## src/rtl/ps2_host_tx_pkg.sv

```systemverilog
// Shared types and constants for the PS/2 host-to-device transmitter.
// Also used by anything that needs to decode the debug state or error codes.
package ps2_host_tx_pkg;

  typedef enum logic [2:0] {
    ST_IDLE,
    ST_INHIBIT,
    ST_RTS,
    ST_SEND,
    ST_ACK,
    ST_WAIT_IDLE
  } state_t;

  localparam logic [1:0] ERR_NONE    = 2'd0;
  localparam logic [1:0] ERR_NOACK   = 2'd1;
  localparam logic [1:0] ERR_TIMEOUT = 2'd2;

  localparam int FRAME_LEN = 11;
  // The start bit is driven from the RTS->SEND transition, so only
  // data, parity and stop live in the shift register.
  localparam int SHIFT_LEN = FRAME_LEN - 1;

  function automatic logic [SHIFT_LEN-1:0] build_frame(input logic [7:0] d);
    return {1'b1, ~^d, d};
  endfunction

endpackage

```

## src/rtl/ps2_host_tx_line_filter.sv

```systemverilog
// Synchronizer, glitch filter and falling-edge strobe for one raw PS/2 line.
// The filtered level only moves after FILTER_LEN consecutive differing samples.
module ps2_line_filter #(
  parameter int FILTER_LEN = 8
) (
  input  logic clk,
  input  logic rst,
  input  logic raw,
  output logic level,
  output logic fall
);

  localparam int CW = $clog2(FILTER_LEN + 1);
  localparam logic [CW-1:0] CNT_LAST = CW'(FILTER_LEN - 1);

  logic [1:0]    sync;
  logic [CW-1:0] cnt;

  always_ff @(posedge clk or posedge rst) begin
    if (rst) begin
      sync  <= 2'b11;
      cnt   <= '0;
      level <= 1'b1;
      fall  <= 1'b0;
    end else begin
      sync <= {sync[0], raw};
      fall <= 1'b0;
      if (sync[1] == level) begin
        cnt <= '0;
      end else if (cnt == CNT_LAST) begin
        cnt   <= '0;
        level <= sync[1];
        fall  <= level;
      end else begin
        cnt <= cnt + 1'b1;
      end
    end
  end

endmodule

```

## src/rtl/ps2_host_tx.sv

```systemverilog
// PS/2 host-to-device transmitter: request-to-send, clocked-out frame, ACK check.
// Drives open-drain pull-down enables; the tristates are built one level up.
module ps2_host_tx
  import ps2_host_tx_pkg::*;
#(
  parameter int INHIBIT_CYCLES = 12000,
  parameter int SETUP_CYCLES   = 200,
  parameter int TIMEOUT_CYCLES = 2000000,
  parameter int FILTER_LEN     = 8
) (
  input  logic       clk,
  input  logic       rst,
  input  logic       tx_valid,
  input  logic [7:0] tx_data,
  output logic       tx_ready,
  output logic       tx_done,
  output logic       tx_err,
  output logic [1:0] err_code,
  output logic       rx_inhibit,
  input  logic       ps2_clk_i,
  input  logic       ps2_data_i,
  output logic       ps2_clk_oe,
  output logic       ps2_data_oe,
  output state_t     fsm_state
);

  localparam logic [31:0] INH_LAST   = 32'(INHIBIT_CYCLES - 1);
  localparam logic [31:0] SETUP_LAST = 32'(SETUP_CYCLES - 1);
  localparam logic [31:0] TO_LIMIT   = 32'(TIMEOUT_CYCLES);

  state_t               state, state_n;
  logic [SHIFT_LEN-1:0] shift_q, shift_n;
  logic [3:0]           bit_cnt, bit_cnt_n;
  logic [31:0]          timer, timer_n;
  logic                 data_q, data_n;
  logic [1:0]           err_q, err_n;
  logic                 clk_f, clk_fall, data_f, data_fall_unused;
  logic                 timed, timeout_hit;

  ps2_line_filter #(.FILTER_LEN(FILTER_LEN)) u_clk_filter (
    .clk   (clk),
    .rst   (rst),
    .raw   (ps2_clk_i),
    .level (clk_f),
    .fall  (clk_fall)
  );

  ps2_line_filter #(.FILTER_LEN(FILTER_LEN)) u_data_filter (
    .clk   (clk),
    .rst   (rst),
    .raw   (ps2_data_i),
    .level (data_f),
    .fall  (data_fall_unused)
  );

  always_ff @(posedge clk or posedge rst) begin
    if (rst) begin
      state   <= ST_IDLE;
      shift_q <= '0;
      bit_cnt <= '0;
      timer   <= '0;
      data_q  <= 1'b0;
      err_q   <= ERR_NONE;
    end else begin
      state   <= state_n;
      shift_q <= shift_n;
      bit_cnt <= bit_cnt_n;
      timer   <= timer_n;
      data_q  <= data_n;
      err_q   <= err_n;
    end
  end

  // Handshake: a byte transfers on a cycle with tx_valid & tx_ready; tx_ready
  // is high only in IDLE, so tx_valid while busy is simply not looked at.
  always_comb begin
    state_n     = state;
    shift_n     = shift_q;
    bit_cnt_n   = bit_cnt;
    data_n      = data_q;
    err_n       = err_q;
    tx_done     = 1'b0;
    tx_err      = 1'b0;
    timed       = (state == ST_SEND) || (state == ST_ACK) || (state == ST_WAIT_IDLE);
    timeout_hit = timed && (timer == TO_LIMIT);

    case (state)
      ST_IDLE: begin
        if (tx_valid) begin
          shift_n   = build_frame(tx_data);
          bit_cnt_n = '0;
          err_n     = ERR_NONE;
          state_n   = ST_INHIBIT;
        end
      end
      ST_INHIBIT: begin
        if (timer == INH_LAST) state_n = ST_RTS;
      end
      ST_RTS: begin
        if (timer == SETUP_LAST) begin
          data_n  = 1'b1;
          state_n = ST_SEND;
        end
      end
      ST_SEND: begin
        // Tenth fall shifts out the stop bit (1), which releases the line.
        if (clk_fall) begin
          data_n    = ~shift_q[0];
          shift_n   = shift_q >> 1;
          bit_cnt_n = bit_cnt + 4'd1;
          if (bit_cnt == 4'd9) state_n = ST_ACK;
        end
      end
      ST_ACK: begin
        if (clk_fall) begin
          if (data_f) begin
            err_n   = ERR_NOACK;
            tx_err  = 1'b1;
            state_n = ST_IDLE;
          end else begin
            state_n = ST_WAIT_IDLE;
          end
        end
      end
      ST_WAIT_IDLE: begin
        if (clk_f && data_f) begin
          tx_done = 1'b1;
          state_n = ST_IDLE;
        end
      end
      default: state_n = ST_IDLE;
    endcase

    if (timeout_hit) begin
      err_n   = ERR_TIMEOUT;
      tx_err  = 1'b1;
      tx_done = 1'b0;
      state_n = ST_IDLE;
    end

    if (state_n != state || state == ST_IDLE) begin
      timer_n = '0;
    end else if (timed && clk_fall) begin
      timer_n = '0;
    end else begin
      timer_n = timer + 32'd1;
    end
  end

  assign ps2_clk_oe  = (state == ST_INHIBIT) || (state == ST_RTS);
  assign ps2_data_oe = (state == ST_RTS) || ((state == ST_SEND) && data_q && !timeout_hit);
  assign tx_ready    = (state == ST_IDLE);
  assign rx_inhibit  = (state != ST_IDLE);
  assign err_code    = err_q;
  assign fsm_state   = state;

endmodule

```

## config.mk

```make
export PLATFORM = asap7
export DESIGN_NAME = ps2_host_tx
export DESIGN_NICKNAME = d
export VERILOG_FILES = /design/src/rtl/ps2_host_tx_pkg.sv /design/src/rtl/ps2_host_tx_line_filter.sv /design/src/rtl/ps2_host_tx.sv
export SDC_FILE = /design/constraint.sdc
export NUM_CORES = 1
export LEC_CHECK = 0
export BUFFER_PORTS_ARGS = -buffer_cell BUFx2_ASAP7_75t_R
export CORE_MARGIN = 1
export CORE_UTILIZATION = 40
export CORNER = BC
export DETAILED_ROUTE_END_ITERATION = 12
export PLACE_DENSITY = 0.65
export SETUP_SLACK_MARGIN = 30.0
export SYNTH_ARGS = -nofsm -noshare
export SYNTH_HDL_FRONTEND = slang
export SYNTH_SLANG_ARGS = --single-unit
```

## constraint.sdc

```tcl
# times in ps, capacitances in fF
create_clock -name clk -period 350 [get_ports clk]
set_clock_uncertainty 20 [all_clocks]
set_input_delay 70 -clock clk [delete_from_list [all_inputs] [get_ports clk]]
set_output_delay 70 -clock clk [all_outputs]
set_load 2 [all_outputs]
```

# Yosys cells after proc, flatten, opt, wreduce, memory -nomap -nowiden

Cells that the tools add are included.

Reductions and logical operators: 22
Add/sub/neg operators: 4
Bitwise operators: 3
Multiplexer cells: 39
Eq/ne operators: 20

Operators by type and width:

| operator                                               | count |
|---|---|
| 2-to-1 mux 32 bit                                      | 2 |
| adder 32 x 1 -> 32 bit (second input constant)         | 1 |
| == test 32 x 14 -> 1 bit (second input constant)       | 1 |
| == test 32 x 21 -> 1 bit (second input constant)       | 1 |
| == test 32 x 8 -> 1 bit (second input constant)        | 1 |
| 2-to-1 mux 3 bit                                       | 9 |
| 2-to-1 mux 4 bit                                       | 6 |
| 2-to-1 mux 10 bit                                      | 2 |
| one-hot mux 10 bit (2 select lines)                    | 1 |
| one-hot mux 3 bit (6 select lines)                     | 1 |
| adder 4 x 1 -> 4 bit (second input constant)           | 3 |
| 2-to-1 mux 1 bit                                       | 11 |
| inequality test 3 x 2 -> 1 bit (second input constant) | 3 |
| == test 4 x 3 -> 1 bit (second input constant)         | 2 |
| 2-to-1 mux 2 bit                                       | 4 |
| one-hot mux 4 bit (2 select lines)                     | 1 |
| XNOR reduction 8 bit                                   | 1 |
| == test 3 x 2 -> 1 bit (second input constant)         | 2 |
| == test 3 bit (second input constant)                  | 2 |
| AND reduction 3 bit                                    | 2 |
| nonzero test 3 bit                                     | 2 |
| logical AND 1 bit                                      | 5 |
| logical OR 1 bit                                       | 5 |
| == test 4 bit (second input constant)                  | 1 |
| other kinds (13)                                       | 19 |

Bits of input ports: 13
Flip-flop bits (word level): 67
Word-level logic and storage cells: 101

# Depth between registers and ports, before layout

Gate-level depths: netlist of the first run.

Depth in word-level cells: 8
Depth in mapped cells: 11
Gate-level depth less buffers: 7

# Modules after synthesis

Synthesis of the first run repeated with hierarchy kept, for this count alone.

Cell total of the unflattened synthesis: 353
Area total of the unflattened synthesis: 53.888 um^2

Modules (own cells, without submodules):

| module          | times used | cells each | area each (um^2) |
|---|---|---|---|
| ps2_host_tx     | 1          | 299        | 44.352 |
| ps2_line_filter | 2          | 27         | 4.768 |

# Worst setup path before layout of the first run

Ideal clock, no wire load.

Path kind: register to register
From: register timer[0]
To: register timer[28]
Period minus slack after synthesis: 325.1 ps
Cell stages (with the launch flop): 11
Path slack: 24.9 ps
Data arrival time: 290.4 ps
Cell sequence: DFFASRHQNx1 OR5x1 BUFx3 OR5x1 OR4x1 AOI221x1 OA211x2 BUFx6f AND4x2 BUFx6f AND3x2

Word-level cells in the longest chain between the ends: 7
Elaborated cells between the ends (all ways): 13
Classes of those cells: add/sub (1); eq/ne (4); mux (6); reduce/logical (2)

Ends and longest elaborated chain:

| element                                                                    | line                                  | source |
|---|---|---|
| start: declaration                                                         | ps2_host_tx.sv:34                     | `logic [31:0] timer, timer_n;` |
| start signal: assignment                                                   | ps2_host_tx.sv:68                     | `timer <= timer_n;` |
| == test 32 x 8 -> 1 bit / == test 32 x 14 -> 1 bit (equally long branches) | ps2_host_tx.sv:100, ps2_host_tx.sv:97 |  |
| 2-to-1 mux 3 bit, on equally long branches                                 | ps2_host_tx.sv:100, ps2_host_tx.sv:97 |  |
| one-hot mux 3 bit (6 select lines)                                         | ps2_host_tx.sv:87                     | `case (state)` |
| 2-to-1 mux 3 bit (*)                                                       | ps2_host_tx.sv:134                    | `if (timeout_hit) begin` |
| net state_n[1]                                                             | ps2_host_tx.sv:31                     | `state_t state, state_n;` |
| inequality test 3 bit (*)                                                  | ps2_host_tx.sv:141                    | `if (state_n != state \|\| state == ST_IDLE) begin` |
| logical OR 1 bit (*)                                                       | ps2_host_tx.sv:141                    |  |
| 2-to-1 mux 32 bit (*)                                                      | ps2_host_tx.sv:141                    |  |
| net timer_n[28]                                                            | ps2_host_tx.sv:34                     |  |

Mark *: on every way through the listed nets, which the timed path passes. The rest lies on a longest branch.
A chain may end at the register's enable or synchronous reset.

# Worst setup path in the final report of the first run

From: register timer[18]
To: output port tx_err

Word-level cells in the longest chain between the ends: 3

Ends and longest elaborated chain:

| element                  | line               | source |
|---|---|---|
| == test 32 x 21 -> 1 bit | ps2_host_tx.sv:85  | `timeout_hit = timed && (timer == TO_LIMIT);` |
| logical AND 1 bit        | ps2_host_tx.sv:85  |  |
| 2-to-1 mux 1 bit         | ps2_host_tx.sv:134 |  |
| end: declaration         | ps2_host_tx.sv:17  | `output logic tx_err,` |

Every way passes these cells.

==> results of run 1 <==
routing by layer:
metal	global-route usage (%)	vias up	part of all wire, %
M1	-	1485	-
M2	16.4	2302	40
M3	13.9	227	51
M4	1.98	18	8.2
M5	1.59	0	1.6
M6	0	0	0
M7	0	-	0
cell families after synthesis:
logic type      synth area share [%]
compound gates                  10.5
xor+xnor                        6.89
fa+ha+maj                      0.235
buf+inv                         5.69
flops                           45.5
other cells                   0.0783
simple gates                    31.1
worst min path at each step:
stage	end	slack (ps)	cells past startpoint
global placement	u_clk_filter.sync[1]	11	1
detailed placement	u_clk_filter.sync[1]	12	1
CTS	u_clk_filter.sync[0]	0.2	1
finish	u_clk_filter.sync[1]	11	1
floorplan	u_clk_filter.sync[1]	11	1
global route	u_data_filter.sync[0]	9	2
flip-flops by register name (all words and copies together) (netlist names):
name / flops
u_data_filter.sync: 2
u_clk_filter.cnt: 4
u_clk_filter.fall: 1
shift_q: 10
timer: 32
bit_cnt: 4
u_data_filter.cnt: 4
fsm_state: 3
err_code: 2
data_q: 1
u_data_filter.level: 1
u_clk_filter.sync: 2
u_clk_filter.level: 1
power breakdown:
group	switching, mW	internal [mW]	total, mW	leakage (nW)
logic	0.0295	0.0391	0.0686	31.3
registers	0.0189	0.213	0.231	7.37
clock network	0.105	0.138	0.243	1.68
what timing repair did:
item	CTS	global route
hold endpoints to repair	1	1
setup buffers	26	6
pin swaps	3	0
resized for setup	2	2
gates cloned	1	0
setup endpoints to repair	23	12
hold buffers	1	1
area by class of cell:
type | instances | area share, %
Inverter | 32 | 2.15
Multi-Input combinational cell | 253 | 40.7
Tie cell | 67 | 4.36
Clock inverter | 2 | 0.239
Sequential cell | 67 | 37.8
Timing Repair Buffer | 66 | 8.24
Tap cell | 86 | 3.73
Clock buffer | 14 | 2.78
stage by stage:
step / util (%) / worst slack, ps / hold WS, ps / cells / total power [mW]
after floorplan: - / 27.2 / 10.8 / 434 / 0.296
after global placement: 45.4 / 27.7 / 11.4 / 536 / 0.304
after detailed placement: 45.4 / 24.5 / 11.6 / 536 / 0.305
after CTS: 48.7 / 28.4 / 0.152 / 580 / 0.546
after global routing: 49.2 / 21.7 / 9.26 / 587 / 0.560
final: 49.2 / 25.0 / 11.2 / 587 / 0.543
cell usage in the layout (no fill, tap or decap), types with 15 or more instances in the layout:
master       synthesis  layout
AND3x2              15      15
NOR2x1              19      19
BUFx2                6      25
TIEHIx1              1      67
NAND2x1             27      27
BUFx3                2      40
AND3x1              24      24
DFFASRHQNx1         67      67
INVx1               30      29
worst max-delay path, delay by kind of cell (launching register included):
family	cells	cell delay [ps]
AND/OR/NAND/NOR	4	101
flip-flops	1	45
AO/OA/AOI/OAI	1	24
buffers and inverters	1	16
==> flow_summary.toml, run 1 <==
[outcome]
status = "finished, final reports clean"

[floorplan]
die_height_um = 13.8
die_width_um = 13.8
core.rowCount = 43
floorplan.core_area_um2 = 137
die_area_um2 = 191
boundaryPins = 24
initial_core_util_pct = 40.9

[finish]
multi_input_area_um2 = 27.4
register_area_um2 = 25.4
insertedDiodeCount = 0
postLayoutCellArea_um2 = 67.2
syn_to_final_growth_pct = 20.4
drive_above_1_share_pct = 36.1
num-fill-cells = 698
finish.net_count = 509

[worst_setup_path]
worstSetupStartpointType = "register"
crit-reg2reg-launch = "timer[3]"
crit_path_end_kind = "output port"
r2r.worst_path.cells = 8
critical_path.reg2reg.endpoint = "timer[23]"
cp_cell_sequence = "OR3x2 > OR4x1 > OR5x2 > AO21x2 > NAND2x1 > BUFx2"
timing.critical_path.required_ps = 260
timing.critical_path.from = "timer[18]"
worst_path_arrival_ps = 235
timing.setup.critical_path_class = "reg -> out"
critical-path-max-stage-delay_ps = 45
worst_setup_path_endpoint = "tx_err"
setup_slack_reg_to_reg_ps = 34
path_max_fanout = 4
critical-path-slowest-cell = "DFFASRHQNx1"

[timing]
slew_limit_fails = 0
hold_fails_final_rpt = 0
timing.slew.headroom_pct = 51.2
tns_ps = 0
setup-violations-final = 0
grt_setup_unrepaired = "true"
layout_worst_path_cycle_share_pct = 92.9
fmax_mhz = 3080
worst_pin_slew_ps = 156
fin_crit_ps = 325

[place]
place.gp.congestion = 0.563
placed_cell_area_um2 = 62.0
dpl.hpwl_um = 712
placement.io_buffers = 23

[cts]
cts-htree-levels = 3
cts_made_buffers = 9
clk_pin_slew_worst_paths_ps = 17
clkLatencyLatePin_ps = 47
clock_tree.root_cell = "BUFx4"
cts_tree = "built"
tritoncts_num_sinks = 67
clock_tree.buffer_depth = 2

[yosys]
synth_area_leader_cell = "DFFASRHQNx1"
synth_cell_type_count = 40
synth_most_common_cell = "DFFASRHQNx1"
synth_area_um2 = 55.8
netlist_instances = 368
netlist_top_cells_area = "DFFASRHQNx1 (45%), NAND2x1 (4.2%), XOR2x2 (4.0%)"
postSynthRegisterBits = 67
netlist_top_cells_count = "DFFASRHQNx1 (67), INVx1 (30), NAND2x1 (27), AND3x1 (24), NOR2x1 (19)"
fraction_of_synthesized_cell_area_taken_by_the_top_area_cell_type_pct = 45.5
ys_warn_count = 1
avgSynthCellArea_um2 = 0.152
synth-async-reset-ratio_pct = 100
ys.flop_type = "DFFASRHQNx1"
yosysSeqAreaShare_pct = 45.5

[routing]
route.detailed.drc = 0
detailroute.wirelength.m3_um = 545
wl_m2_um = 425
drt_iter0_drc = 80
m4WireLength_um = 88
drt-pass1-iter-count = 3
totalWireLength_um = 1080
final_antenna_net_count = 0
route.detailed.vias_per_inst = 6.87
route.detailed.wl_per_inst_um = 1.83
detailroute.via_count = 4032

[global_routing]
gr-usage-all-layers_pct = 6.94
grt.overflow.total = 0
global_route_wire_length_before_repair_um = 1730
first_global_vias = 3580
grt_max_degree = 46

[pwr]
p_per_area_nw_per_um2 = 8080
leakage_power_summed_over_all_cells_nw = 40.3
vdd_drop_max_mv = 3.20

[hold_path]
timing.hold.worst.start = "u_clk_filter.sync[0]"
hold_path_class = "reg -> reg"

[job]
cap_viol_max_count = 0
Note: power is estimated with default switching activity, not from simulation.
==> inputs of run 2 (changes only) <==
--- a/config.mk
+++ b/config.mk
@@ -14,4 +14,6 @@
 export SETUP_SLACK_MARGIN = 30.0
 export SYNTH_ARGS = -nofsm -noshare
 export SYNTH_HDL_FRONTEND = slang
+export SYNTH_HIERARCHICAL = 1
+export SYNTH_MINIMUM_KEEP_SIZE = 0
 export SYNTH_SLANG_ARGS = --single-unit
==> constraint.sdc (replaced) <==
# times in ps, capacitances in fF
create_clock -name clk -period 350 [get_ports clk]
set_clock_uncertainty 20 [all_clocks]
set_input_delay 52.5 -clock clk [delete_from_list [all_inputs] [get_ports clk]]
set_output_delay 52.5 -clock clk [all_outputs]
set_load 2 [all_outputs]
==> flow_summary.toml, run 2 <==
[place]
place_inst = 521
dpl.hpwl_um = 659
placement.io_buffers = 23
place.gp.congestion = 0.537
placed_cell_area_um2 = 60.3
preCtsSetupSlack_ps = 36.7

[worst_setup_path]
critical-path-top-delay-family = "simple AND/OR/NAND/NOR gates"
timing.setup.critical_path_class = "reg -> reg"
crit_top_cell = "OR5x1"
timing.critical_path.required_ps = 366
path_max_fanout = 6
cp_cell_sequence = "OR5x1 > OR4x1 > OR4x2 > OR5x2 > OR5x1 > XOR2x2 > AND2x4"
cp_num_buf_inv = 0
crit_path_end_kind = "register"
worstSetupStartpointType = "register"
critical-path-max-stage-delay_ps = 50
critical-path-slowest-cell = "DFFASRHQNx1"
worst_path_arrival_ps = 331

[timing]
grt_setup_unrepaired = "false"
layout_worst_path_cycle_share_pct = 90.0
tns_ps = 0
fmax_mhz = 3170
setup-violations-final = 0
final.hold.worst_slack_ps = 6.53
worst_pin_slew_ps = 127
timing.slew.headroom_pct = 60.3
fin_crit_ps = 315
layout_setup_ws_ps = 34.9
hold_fails_final_rpt = 0
slew_limit_fails = 0

[pwr]
p_per_area_nw_per_um2 = 10900
clock_power_share_pct = 31.6
p_int_uw = 473
comb_power_share_pct = 26.8
sw_frac_of_total_pct = 32.3
leakage_power_summed_over_all_cells_nw = 33.6
netSwitchingPower_uw = 226
vdd_drop_max_mv = 3.88
relative_contribution_of_sequential_cells_to_total_power_pct = 41.6

[floorplan]
die_area_um2 = 184
die_width_um = 13.6
floorplan.core_area_um2 = 130
initial_core_util_pct = 40.9
core.rowCount = 42
boundaryPins = 24
die_height_um = 13.6

[cts]
clock_tree.buffer_depth = 2
tritoncts_num_sinks = 67
clkLatencyLatePin_ps = 47
clk_pin_slew_worst_paths_ps = 17
cts-htree-levels = 3
cts_made_buffers = 9
cts_tree = "built"
clock_tree.root_cell = "BUFx4"

[finish]
num-fill-cells = 664
largest_reg_flops = 32
final-instance-count-excl-fill = 561
drive_above_1_share_pct = 32.7
layout_common_cells = "DFFASRHQNx1 (67), TIEHIx1 (67), INVx1 (36), AND3x1 (33), BUFx3 (31)"
largest-register = "timer"
top_regs = "timer x32, shift_q x10"
finish.net_count = 485
insertedDiodeCount = 0
syn_to_final_growth_pct = 20.6
postLayoutCellArea_um2 = 64.3

[yosys]
ys_warn_count = 34
avgSynthCellArea_um2 = 0.152
netlist_instances = 350
synth_area_um2 = 53.4

[outcome]
status = "finished, final reports clean"

[global_routing]
grt_max_degree = 53
first_global_vias = 3375
global_route_wire_length_before_repair_um = 1590
grt.overflow.total = 0
gr-usage-all-layers_pct = 6.75

[hold_path]
hold_path_class = "in -> reg"

[routing]
drt-pass1-iter-count = 4
final_antenna_net_count = 0
drt_iter0_drc = 90
route.detailed.drc = 0
route.detailed.wl_per_inst_um = 1.72
detailroute.via_count = 3703
totalWireLength_um = 965
route.detailed.vias_per_inst = 6.60

[job]
cap_viol_max_count = 0
==> run 2: routing by layer <==
| layer | routed length [um] | part of all wire [%] | track usage, % |
|---|---|---|---|
| M4 | 78 | 8.1 | 2.21 |
| M2 | 390 | 40 | 16.1 |
| M6 | 0 | 0 | 0 |
| M3 | 473 | 49 | 12.8 |
| M7 | 0 | 0 | 0 |
| M5 | 21 | 2.2 | 2.12 |
==> run 2: worst paths after layout <==
| check | from | end | slack, ps | cells past startpoint |
|---|---|---|---|---|
| max in group asynchronous | rst | timer[6] | 245 | 4 |
| setup reg to reg | timer[3] | timer[31] | 35 | 7 |
| hold reg to reg | u_clk_filter/sync[0] | u_clk_filter/sync[1] | 11 | 1 |
| setup / recovery | timer[3] | timer[31] | 35 | 7 |
| hold / removal | ps2_data_i | u_data_filter/sync[0] | 7 | 3 |
| min in group asynchronous | rst | u_data_filter/cnt[3] | 8 | 3 |
==> run 2: power by group through the flow <==
stage | clock (mW) | combinational, mW | sequential (mW)
after floorplan | 0 | 0.149 | 0.295
after global placement | 0 | 0.170 | 0.297
after detailed placement | 0 | 0.171 | 0.298
after CTS | 0.224 | 0.174 | 0.293
after global routing | 0.234 | 0.196 | 0.294
final | 0.221 | 0.188 | 0.291
==> run 2: stage by stage <==
step | total power, mW | utilization, %
2_1_floorplan | 0.444 | -
3_3_place_gp | 0.467 | 46.2
3_5_place_dp | 0.469 | 46.2
4_1_cts | 0.690 | 48.5
5_1_grt | 0.724 | 49.3
6_report | 0.699 | 49.3
==> run 2: worst reg2reg max path, delay by kind of cell, from the launching register on <==
kind,cells,stage delay (ps)
AND/OR/NAND/NOR,6,207
flip-flops,1,50
XOR/XNOR,1,26
==> run 2: layout make-up <==
cell class	instances	area, um2	share of cell area, %
clock buffers	13	1.57	2.45
clock inverters	3	0.233	0.363
inverters	36	1.57	2.45
multi-input cells	230	25.2	39.2
flip-flops and latches	67	25.4	39.5
well taps	84	2.45	3.81
tie cells	67	2.93	4.55
repair buffers	61	4.94	7.68
==> run 2: repair_timing <==
item,4_1_cts,5_1_grt
hold buffers,5,1
endpoints found under the setup margin,2,2
gates resized for setup,1,1
setup buffers,7,11
endpoints found under the hold margin,13,1
pin swaps,0,1
==> inputs of run 3 (changes only) <==
--- a/config.mk
+++ b/config.mk
@@ -6,12 +6,12 @@
 export NUM_CORES = 1
 export LEC_CHECK = 0
 export BUFFER_PORTS_ARGS = -buffer_cell BUFx2_ASAP7_75t_R
+export CORE_ASPECT_RATIO = 1.25
 export CORE_MARGIN = 1
 export CORE_UTILIZATION = 40
 export CORNER = BC
 export DETAILED_ROUTE_END_ITERATION = 12
 export PLACE_DENSITY = 0.65
-export SETUP_SLACK_MARGIN = 30.0
 export SYNTH_ARGS = -nofsm -noshare
 export SYNTH_HDL_FRONTEND = slang
 export SYNTH_HIERARCHICAL = 1
==> flow_summary.toml, run 3 (synthesis gave the netlist of run 2 again) <==
[global_routing]
grt_max_degree = 31
first_global_vias = 3406
global_route_wire_length_before_repair_um = 1570
m2_usage_pct = 14.0
m3_usage_pct = 13.9
global_route.peak_usage_layer = "M2"
gr-usage-all-layers_pct = 6.55
m4_usage_pct = 1.95
grt.overflow.total = 0

[floorplan]
boundaryPins = 24
die_width_um = 12.3
core.rowCount = 47
floorplan.core_area_um2 = 130
die_height_um = 14.9
initial_core_util_pct = 41.0
die_area_um2 = 184

[worst_setup_path]
critical_path.reg2reg.endpoint = "timer[31]"
worstSetupStartpointType = "register"
path_max_fanout = 9
setup_slack_reg_to_reg_ps = 21
critical-path-max-stage-delay_ps = 56
cp_cell_sequence = "AND5x1 > AND3x1 > AND5x1 > OAI21x1 > AND3x1 > BUFx2"
crit_path_end_kind = "output port"
worst_path_arrival_ps = 262
crit-reg2reg-launch = "timer[3]"
r2r.worst_path.cells = 7
critical-path-slowest-cell = "DFFASRHQNx1"
timing.setup.critical_path_class = "reg -> out"
timing.critical_path.required_ps = 278

[routing]
route.detailed.vias_per_inst = 6.47
drt-pass1-iter-count = 3
route.detailed.wl_per_inst_um = 1.71
final_antenna_net_count = 0
m4WireLength_um = 67
route.detailed.drc = 0
totalWireLength_um = 951
wl_m2_um = 345
detailroute.wirelength.m3_um = 515
drt_iter0_drc = 69
detailroute.via_count = 3605

[cts]
clkLatencyLatePin_ps = 46
postCtsResizedCells = 0
holdBufCountCts = 5
cts_setup_buffers = 0
clock_tree.buffer_depth = 2
cts_made_buffers = 9
clock_tree.root_cell = "BUFx4"
clk_pin_slew_worst_paths_ps = 17
cts-htree-levels = 3
cts_tree = "built"
tritoncts_num_sinks = 67

[pwr]
comb_power_share_pct = 25.6
p_per_area_nw_per_um2 = 11100
netSwitchingPower_uw = 221
clock_power_share_pct = 33.2
relative_contribution_of_sequential_cells_to_total_power_pct = 41.2
vdd_drop_max_mv = 3.50
sw_frac_of_total_pct = 31.5
p_int_uw = 482
leakage_power_summed_over_all_cells_nw = 31.9

[timing]
timing.slew.headroom_pct = 55.3
layout_setup_ws_ps = 15.2
hold_fails_final_rpt = 0
fin_crit_ps = 335
grt_setup_unrepaired = "false"
tns_ps = 0
final.hold.worst_slack_ps = 3.25
slew_limit_fails = 0
fmax_mhz = 2990
setup-violations-final = 0
worst_pin_slew_ps = 143
layout_worst_path_cycle_share_pct = 95.7

[place]
preCtsSetupSlack_ps = 24.3
place.gp.congestion = 0.588
placement.io_buffers = 23
dpl.hpwl_um = 700

[finish]
register_area_um2 = 25.4
finish.net_count = 471
top_regs = "timer x32, shift_q x10"
largest_reg_flops = 32
multi_input_area_um2 = 25.1
largest-register = "timer"
insertedDiodeCount = 0
num-fill-cells = 659
layout_common_cells = "DFFASRHQNx1 (67), TIEHIx1 (67), INVx1 (36), AND3x1 (33), BUFx2 (30)"
drive_above_1_share_pct = 30.5
fin_util_pct = 48.7
syn_to_final_growth_pct = 18.8

[hold_path]
timing.hold.worst.start = "tx_data[0]"
hold_path_class = "in -> reg"
hold_end = "shift_q[0]"
worst_hold_path.num_cells = 2

[job]
cap_viol_max_count = 0

[outcome]
status = "finished, final reports clean"
-- run 3: cell types whose count changed in the layout (fill, tap and decap cells not counted) --
cell    previous run  this run
AND5x1             6         7
AND5x2             1         0
BUFx12             1         3
BUFx3             31        18
BUFx4f             1         0
BUFx6f             0         1
BUFx8              2         0
INVx3              2         1
INVx4              1         0
INVx5              0         1
-- run 3: worst max path at each step --
| stage | end | start | cells past startpoint | slack [ps] |
|---|---|---|---|---|
| 2_1_floorplan | timer[31] | timer[0] | 9 | 6 |
| 3_3_place_gp | timer[31] | timer[3] | 7 | 27 |
| 3_5_place_dp | timer[31] | timer[3] | 7 | 24 |
| 4_1_cts | ps2_data_oe | timer[27] | 6 | 15 |
| 5_1_grt | ps2_data_oe | timer[27] | 6 | 6 |
| 6_report | ps2_data_oe | timer[27] | 6 | 15 |
-- run 3: final cells by class --
cell class | count | share of cell area [%]
Multi-Input combinational cell | 230 | 39.5
Clock inverter | 2 | 0.276
Sequential cell | 67 | 40.1
Timing Repair Buffer | 47 | 5.93
Tie cell | 67 | 4.62
Tap cell | 94 | 4.32
Clock buffer | 14 | 2.78
Inverter | 36 | 2.48
-- run 3: power by group through the flow --
stage	clock [mW]	combinational (mW)	sequential (mW)
5_1_grt	0.247	0.190	0.292
2_1_floorplan	0	0.149	0.295
6_report	0.234	0.180	0.290
3_3_place_gp	0	0.177	0.294
3_5_place_dp	0	0.179	0.296
4_1_cts	0.239	0.181	0.290
-- run 3: metrics by stage --
stage	instance area, um2	cells	power, mW
2_1_floorplan	56.2	414	0.444
3_3_place_gp	61.1	536	0.472
3_5_place_dp	61.1	536	0.475
4_1_cts	63.4	557	0.710
5_1_grt	63.4	557	0.728
6_report	63.4	557	0.703
-- run 3: layer usage --
layer | vias to the layer above | share of wire [%]
M3 | 152 | 54
M4 | 25 | 7.0
M5 | 0 | 2.3
M7 | - | 0
M1 | 1369 | -
M2 | 2059 | 36
M6 | 0 | 0
-- run 3: worst max-delay path: cells and delay by family (launching register included) --
kind	cells	cell delay, ps
AND/OR/NAND/NOR	4	131
flip-flops	1	56
buffers and inverters	1	15
AO/OA/AOI/OAI	1	12
